$ cat config.mk
export PLATFORM = ihp-sg13g2
export DESIGN_NAME = ex_muldiv_flat
export DESIGN_NICKNAME = d
export VERILOG_FILES = /design/src/rtl/ex_muldiv_if.sv /design/src/rtl/ex_muldiv.sv /design/src/flat_wrapper.sv
export SDC_FILE = /design/constraint.sdc
export NUM_CORES = 2
export LEC_CHECK = 0
export BUFFER_PORTS_ARGS = -buffer_cell sg13g2_buf_4
export CAP_MARGIN = 20
export CELL_PAD_IN_SITES_DETAIL_PLACEMENT = 0
export CELL_PAD_IN_SITES_GLOBAL_PLACEMENT = 1
export CORE_MARGIN = 24
export CORE_UTILIZATION = 30
export DETAILED_ROUTE_END_ITERATION = 8
export PLACE_DENSITY_LB_ADDON = 0.1
export SLEW_MARGIN = 15
export SYNTH_ARGS = -nofsm -noshare
export SYNTH_HDL_FRONTEND = slang
export SYNTH_SLANG_ARGS = --single-unit
$ cat constraint.sdc
create_clock -name clk -period 6.6 [get_ports clk]
set_input_delay 0.66 -clock clk [delete_from_list [all_inputs] [get_ports clk]]
set_output_delay 0.66 -clock clk [all_outputs]
set_load 0.05 [all_outputs]
$ cat src/rtl/ex_muldiv_if.sv
// EX-side request/result bundle for the HI/LO multiply/divide unit.
interface ex_muldiv_if;
  logic        start;
  logic [3:0]  op;
  logic [31:0] rs_val;
  logic [31:0] rt_val;
  logic        flush;
  logic        busy;
  logic        done;
  logic [31:0] hi;
  logic [31:0] lo;

  modport master (
    output start, op, rs_val, rt_val, flush,
    input  busy, done, hi, lo
  );

  modport slave (
    input  start, op, rs_val, rt_val, flush,
    output busy, done, hi, lo
  );
endinterface

$ cat src/rtl/ex_muldiv.sv
// HI/LO multiply/divide unit in EX: multi-cycle MULT/DIV, single-cycle MTHI/MTLO.
// Define MULDIV_MADD_EN to enable MADD/MADDU/MSUB/MSUBU (ops 6..9).
module ex_muldiv #(
  parameter int MUL_CYCLES = 4
) (
  input logic        clk,
  input logic        rst,
  ex_muldiv_if.slave bus
);

  localparam int DIV_CYCLES = 32;
  localparam logic [4:0] MUL_LD = 5'(MUL_CYCLES - 1);
  localparam logic [4:0] DIV_LD = 5'(DIV_CYCLES - 1);

  typedef enum logic [1:0] {IDLE, MUL, DIV} state_t;

  state_t      state_q, state_d;
  logic [4:0]  cnt_q, cnt_d;
  logic [32:0] a_q, a_d;
  logic [32:0] b_q, b_d;
  logic [31:0] rem_q, rem_d;
  logic        qneg_q, qneg_d;
  logic        rneg_q, rneg_d;
  logic [1:0]  acc_q, acc_d;
  logic [31:0] hi_q, hi_d;
  logic [31:0] lo_q, lo_d;
  logic        busy_q, busy_d;
  logic        done_q, done_d;

  logic        is_mul, is_mulu, is_div, is_divu;
  logic        is_mthi, is_mtlo;
  logic [1:0]  acc_op;

  always_comb begin
    is_mul  = 1'b0;
    is_mulu = 1'b0;
    is_div  = 1'b0;
    is_divu = 1'b0;
    is_mthi = 1'b0;
    is_mtlo = 1'b0;
    acc_op  = 2'd0;
    case (bus.op)
      4'd0: is_mul  = 1'b1;
      4'd1: is_mulu = 1'b1;
      4'd2: is_div  = 1'b1;
      4'd3: is_divu = 1'b1;
      4'd4: is_mthi = 1'b1;
      4'd5: is_mtlo = 1'b1;
`ifdef MULDIV_MADD_EN
      4'd6: begin is_mul  = 1'b1; acc_op = 2'd1; end
      4'd7: begin is_mulu = 1'b1; acc_op = 2'd1; end
      4'd8: begin is_mul  = 1'b1; acc_op = 2'd2; end
      4'd9: begin is_mulu = 1'b1; acc_op = 2'd2; end
`endif
      default: ;
    endcase
  end

  // 33x33 signed product; only the low 64 bits reach HI/LO
  logic [63:0] prod;
  logic [63:0] mul_res;
  assign prod = 64'($signed(a_q) * $signed(b_q));

  always_comb begin
    case (acc_q)
      2'd1:    mul_res = {hi_q, lo_q} + prod;
      2'd2:    mul_res = {hi_q, lo_q} - prod;
      default: mul_res = prod;
    endcase
  end

  // one restoring step: a_q[31:0] shifts dividend out, quotient in
  logic [32:0] rem_sh;
  logic        qbit;
  logic [31:0] rem_nx;
  logic [31:0] quo_nx;
  assign rem_sh = {rem_q, a_q[31]};
  assign qbit   = rem_sh >= {1'b0, b_q[31:0]};
  assign rem_nx = qbit ? (rem_sh[31:0] - b_q[31:0]) : rem_sh[31:0];
  assign quo_nx = {a_q[30:0], qbit};

  logic [31:0] rs_abs, rt_abs;
  logic        dz, sgn;
  assign rs_abs = bus.rs_val[31] ? -bus.rs_val : bus.rs_val;
  assign rt_abs = bus.rt_val[31] ? -bus.rt_val : bus.rt_val;
  assign dz     = bus.rt_val == 32'd0;
  assign sgn    = is_div & ~dz;

  always_comb begin
    state_d = state_q;
    cnt_d   = cnt_q;
    a_d     = a_q;
    b_d     = b_q;
    rem_d   = rem_q;
    qneg_d  = qneg_q;
    rneg_d  = rneg_q;
    acc_d   = acc_q;
    hi_d    = hi_q;
    lo_d    = lo_q;
    done_d  = 1'b0;
    case (state_q)
      IDLE: begin
        if (bus.start && !bus.flush) begin
          if (is_mthi) hi_d = bus.rs_val;
          if (is_mtlo) lo_d = bus.rs_val;
          if (is_mul || is_mulu) begin
            a_d     = {is_mul & bus.rs_val[31], bus.rs_val};
            b_d     = {is_mul & bus.rt_val[31], bus.rt_val};
            acc_d   = acc_op;
            cnt_d   = MUL_LD;
            state_d = MUL;
          end
          if (is_div || is_divu) begin
            a_d     = {1'b0, (sgn & bus.rs_val[31]) ? rs_abs : bus.rs_val};
            b_d     = {1'b0, (sgn & bus.rt_val[31]) ? rt_abs : bus.rt_val};
            rem_d   = 32'd0;
            qneg_d  = sgn & (bus.rs_val[31] ^ bus.rt_val[31]);
            rneg_d  = sgn & bus.rs_val[31];
            cnt_d   = DIV_LD;
            state_d = DIV;
          end
        end
      end
      MUL: begin
        if (bus.flush) begin
          state_d = IDLE;
        end else if (cnt_q == 5'd0) begin
          {hi_d, lo_d} = mul_res;
          done_d       = 1'b1;
          state_d      = IDLE;
        end else begin
          cnt_d = cnt_q - 5'd1;
        end
      end
      DIV: begin
        if (bus.flush) begin
          state_d = IDLE;
        end else begin
          a_d   = {1'b0, quo_nx};
          rem_d = rem_nx;
          if (cnt_q == 5'd0) begin
            lo_d    = qneg_q ? -quo_nx : quo_nx;
            hi_d    = rneg_q ? -rem_nx : rem_nx;
            done_d  = 1'b1;
            state_d = IDLE;
          end else begin
            cnt_d = cnt_q - 5'd1;
          end
        end
      end
      default: state_d = IDLE;
    endcase
    busy_d = state_d != IDLE;
  end

  always_ff @(posedge clk or posedge rst) begin
    if (rst) begin
      state_q <= IDLE;
      cnt_q   <= 5'd0;
      a_q     <= 33'd0;
      b_q     <= 33'd0;
      rem_q   <= 32'd0;
      qneg_q  <= 1'b0;
      rneg_q  <= 1'b0;
      acc_q   <= 2'd0;
      hi_q    <= 32'd0;
      lo_q    <= 32'd0;
      busy_q  <= 1'b0;
      done_q  <= 1'b0;
    end else begin
      state_q <= state_d;
      cnt_q   <= cnt_d;
      a_q     <= a_d;
      b_q     <= b_d;
      rem_q   <= rem_d;
      qneg_q  <= qneg_d;
      rneg_q  <= rneg_d;
      acc_q   <= acc_d;
      hi_q    <= hi_d;
      lo_q    <= lo_d;
      busy_q  <= busy_d;
      done_q  <= done_d;
    end
  end

  assign bus.busy = busy_q;
  assign bus.done = done_q;
  assign bus.hi   = hi_q;
  assign bus.lo   = lo_q;

endmodule

$ cat src/flat_wrapper.sv
// flat-port wrapper written by rule: the top's interface ports become plain ports
module ex_muldiv_flat 
#(
  parameter int MUL_CYCLES = 4
)
  (clk, rst, bus_start, bus_op, bus_rs_val, bus_rt_val, bus_flush, bus_busy, bus_done, bus_hi, bus_lo);
  ex_muldiv_if bus_i ();
  input logic clk;
  input logic rst;
  input wire logic [$bits(bus_i.start)-1:0] bus_start;
  input wire logic [$bits(bus_i.op)-1:0] bus_op;
  input wire logic [$bits(bus_i.rs_val)-1:0] bus_rs_val;
  input wire logic [$bits(bus_i.rt_val)-1:0] bus_rt_val;
  input wire logic [$bits(bus_i.flush)-1:0] bus_flush;
  output wire logic [$bits(bus_i.busy)-1:0] bus_busy;
  output wire logic [$bits(bus_i.done)-1:0] bus_done;
  output wire logic [$bits(bus_i.hi)-1:0] bus_hi;
  output wire logic [$bits(bus_i.lo)-1:0] bus_lo;
  assign bus_i.start = bus_start;
  assign bus_i.op = bus_op;
  assign bus_i.rs_val = bus_rs_val;
  assign bus_i.rt_val = bus_rt_val;
  assign bus_i.flush = bus_flush;
  assign bus_busy = bus_i.busy;
  assign bus_done = bus_i.done;
  assign bus_hi = bus_i.hi;
  assign bus_lo = bus_i.lo;
  ex_muldiv #(.MUL_CYCLES(MUL_CYCLES)) u_core (.clk(clk), .rst(rst), .bus(bus_i));
endmodule
==> summary.md <==
| Metric | Value |
|---|---|
| Fillers | `26.8k` |
| Post-layout util | `32.8%` |
| Via-per-instance ratio | `6.01` |
| Synthesized area | `0.117 mm2` |
| Largest net degree at the start of global routing | `17` |
| CP Data Arrival Time | `6.93 ns` |
| DRC Markers | `0` |
| Min-delay src | `u_core.bus.hi[17]$_DFFE_PP0P_` |
| Dpl cells | `11.7k` |
| Most frequent cells in the layout | `nand2_1, xnor2_1, buf_1` |
| Critical path required time | `6.82 ns` |
| CTS Buf Count | `49` |
| Hold Path Class | `reg2reg` |
| First-pass GRT wire length | `507 mm` |
| Final std cells w/o fill | `11.8k` |
| Worst path slowest cell | `o21ai_1` |
| Initial DRC count | `4,084` |
| Starting density of the core | `30.2%` |
| DRT antenna net count | `0` |
| CTS sink cnt | `173` |
| Clock Path Buffers | `3` |
| H-tree depth | `5` |
| Final WS setup | `-0.107 ns` |
| Status | `complete, but fails checks` |
| CTS tree | `built` |
| Worst hold path endpoint | `u_core.bus.hi[17]$_DFFE_PP0P_` |
| Failing checks | `fanout limit, setup timing` |
| Max Fclk | `0.149 GHz` |
| Inserted Diodes | `0` |
| Tmin final | `6.71 ns` |
| DP HPWL | `310 mm` |
| Critical path startpoint category | `flip-flop` |
| Synth cell types | `39` |
| Syn_area_per_cell | `10.7 um2` |
| Root Driver | `buf_16` |
| Footprint of the multi-input gates | `0.0954 mm2` |
| Reg2Reg Launch Point | `u_core.b_q[16]$_DFFE_PP0P_` |
| Worst-Margin Slew | `0.602 ns` |
| Final period utilization | `102%` |
| Synth top area share | `23.9%` |
| Port Buffers | `137` |
| Routed Wire Length | `353 mm` |
| Sequential share of the synthesized area | `7.26%` |
| Maxcap violations | `0` |
| Top-Level Pins | `138` |
| Flops & latches, synth | `173` |
| Synth warnings | `1` |
| Worst Path Max Fanout | `8` |
| Max-slew headroom | `76.0%` |
| Vias in the first global route | `67.2k` |
| RSZ-0062 raised after global routing | `true` |
| Vias after detailed routing | `71.1k` |
| Worst r2r path cells | `48` |
| DRT Pass-1 Iters | `5` |
| Syn nets | `10.9k` |
| CP Capture Type | `flip-flop` |
| Synth Instances | `10.9k` |
| FF-to-FF End | `u_core.bus.hi[25]$_DFFE_PP0P_` |
| Final number of setup-violating endpoints | `5` |
| Die H | `672 um` |
| Full die area | `0.451 mm2` |
| Flop2flop setup slack | `-0.11 ns` |
| Biggest cell delay along the critical path | `0.26 ns` |
| Placer Congestion | `0.481` |
| Worst hold slack | `0.284 ns` |
| Commonest non-fill, non-tap cell in the layout | `nand2_1` |
| WL/cell | `29.9 um` |
| Final hold vios | `0` |
| Total grt overflow | `0` |
| Hold path depth | `2` |
| Clk_skew | `0.0337 ns` |
| Area Overhead vs Synth | `8.70%` |
| Share of layout cells above drive strength 1 | `5.60%` |
| Hold_buf cts | `0` |
| Total GRT Usage | `9.70%` |
| Worst-path clk slew | `0.02 ns` |
| Register area | `0.00848 mm2` |
| Nets | `11.9k` |
| Critical path class | `reg2reg` |
| Die width | `672 um` |
| Tap cells | `0` |
| TNS Setup | `-0.260 ns` |
| Max-fanout violation count | `1` |
| Core area | `0.387 mm2` |
| Clock Latency Late Sink | `0.34 ns` |
| Top cell type by total area after synthesis | `xnor2_1` |
| Initial antenna violation count | `14` |
| Pins Over Slew Limit | `0` |
| Most used cell along the critical path | `o21ai_1` |
| # rows | `164` |
| Synth top area cells | `xnor2_1, nand2_1, o21ai_1` |
## per-stage QoR
stage               area (um2)  worst slack, ns
finish                  127000           -0.107
global route            127000           -0.554
CTS                     126000          -0.0947
detailed placement      123000           -0.367
global placement        123000           -0.306
floorplan               117000             1.05
## final cells by class
type | count | share of cell area, %
Multi-Input combinational cell | 9228 | 75.2
Timing Repair Buffer | 2082 | 15.1
Sequential cell | 173 | 6.69
Clock buffer | 49 | 1.75
Inverter | 284 | 1.22
Clock inverter | 13 | 0.0558
## metal layers
| layer | track usage, % | vias to the layer above | wire, um |
|---|---|---|---|
| Metal5 | 0 | - | 71 |
| Metal4 | 0.507 | 10 | 16500 |
| Metal3 | 14.2 | 1708 | 140000 |
| Metal2 | 25.2 | 32600 | 196000 |
| Metal1 | - | 36800 | - |
## flip-flops by register name, summed over array words and instances, names as in the netlist
signal and count:
u_core.a_q 33, u_core.b_q 33, u_core.bus.busy 1, u_core.bus.done 1
u_core.bus.hi 32, u_core.bus.lo 32, u_core.cnt_q 5, u_core.qneg_q 1
u_core.rem_q 32, u_core.rneg_q 1, u_core.state_q 2
## cells by family after synthesis
logic type / share of synthesized area, %
xor gates and xnor gates: 31.3
AOI/OAI and AO/OA: 19.2
buffers and inverters: 11.1
DFF: 7.26
and+or+nand+nor: 30.3
muxes: 0.886
## how the worst max path moves through the flow
stage / slack, ns / cells past startpoint / end / start
after floorplan: 1.05 / 52 / u_core.bus.lo[29]$_DFFE_PP0P_ / u_core.b_q[0]$_DFFE_PP0P_
after global placement: -0.31 / 46 / u_core.bus.hi[31]$_DFFE_PP0P_ / u_core.b_q[3]$_DFFE_PP0P_
after detailed placement: -0.37 / 47 / u_core.bus.hi[31]$_DFFE_PP0P_ / u_core.b_q[3]$_DFFE_PP0P_
after CTS: -0.09 / 46 / u_core.bus.hi[31]$_DFFE_PP0P_ / u_core.a_q[14]$_DFFE_PP0P_
after global routing: -0.55 / 49 / u_core.bus.hi[25]$_DFFE_PP0P_ / u_core.b_q[3]$_DFFE_PP0P_
final: -0.11 / 48 / u_core.bus.hi[25]$_DFFE_PP0P_ / u_core.b_q[16]$_DFFE_PP0P_
## critical path, delay by kind of cell, from the launching register on
kind	cells	cell delay (ns)
AND/OR/NAND/NOR	6	0.78
AO/OA/AOI/OAI	27	3.50
multiplexers	2	0.31
XOR/XNOR	3	0.43
flip-flops	1	0.22
buffers and inverters	10	1.37
## cells in the mapped netlist (all sizes together)
master / number
nor2b: 186
and3: 29
nand2: 1968
or2: 320
and4: 16
a22oi: 191
dfrbpq: 173
a221oi: 85
inv: 284
a21oi: 626
nand2b: 226
xnor2: 1918
a21o: 184
or3: 34
nand4: 153
o21ai: 1207
nor3: 104
buf: 1181
or4: 12
nand3b: 21
mux2: 57
nor4: 23
nand3: 93
and2: 337
xor2: 596
nor2: 842
## timing repair
action	in CTS	in global routing
gates resized for setup	8	88
endpoints found under the setup margin	5	23
pin swaps	24	166
setup buffers	22	83
Power is left out: the tool's default activity adds up to more than one toggle a clock period on the data nets, which glitch-free logic cannot reach.
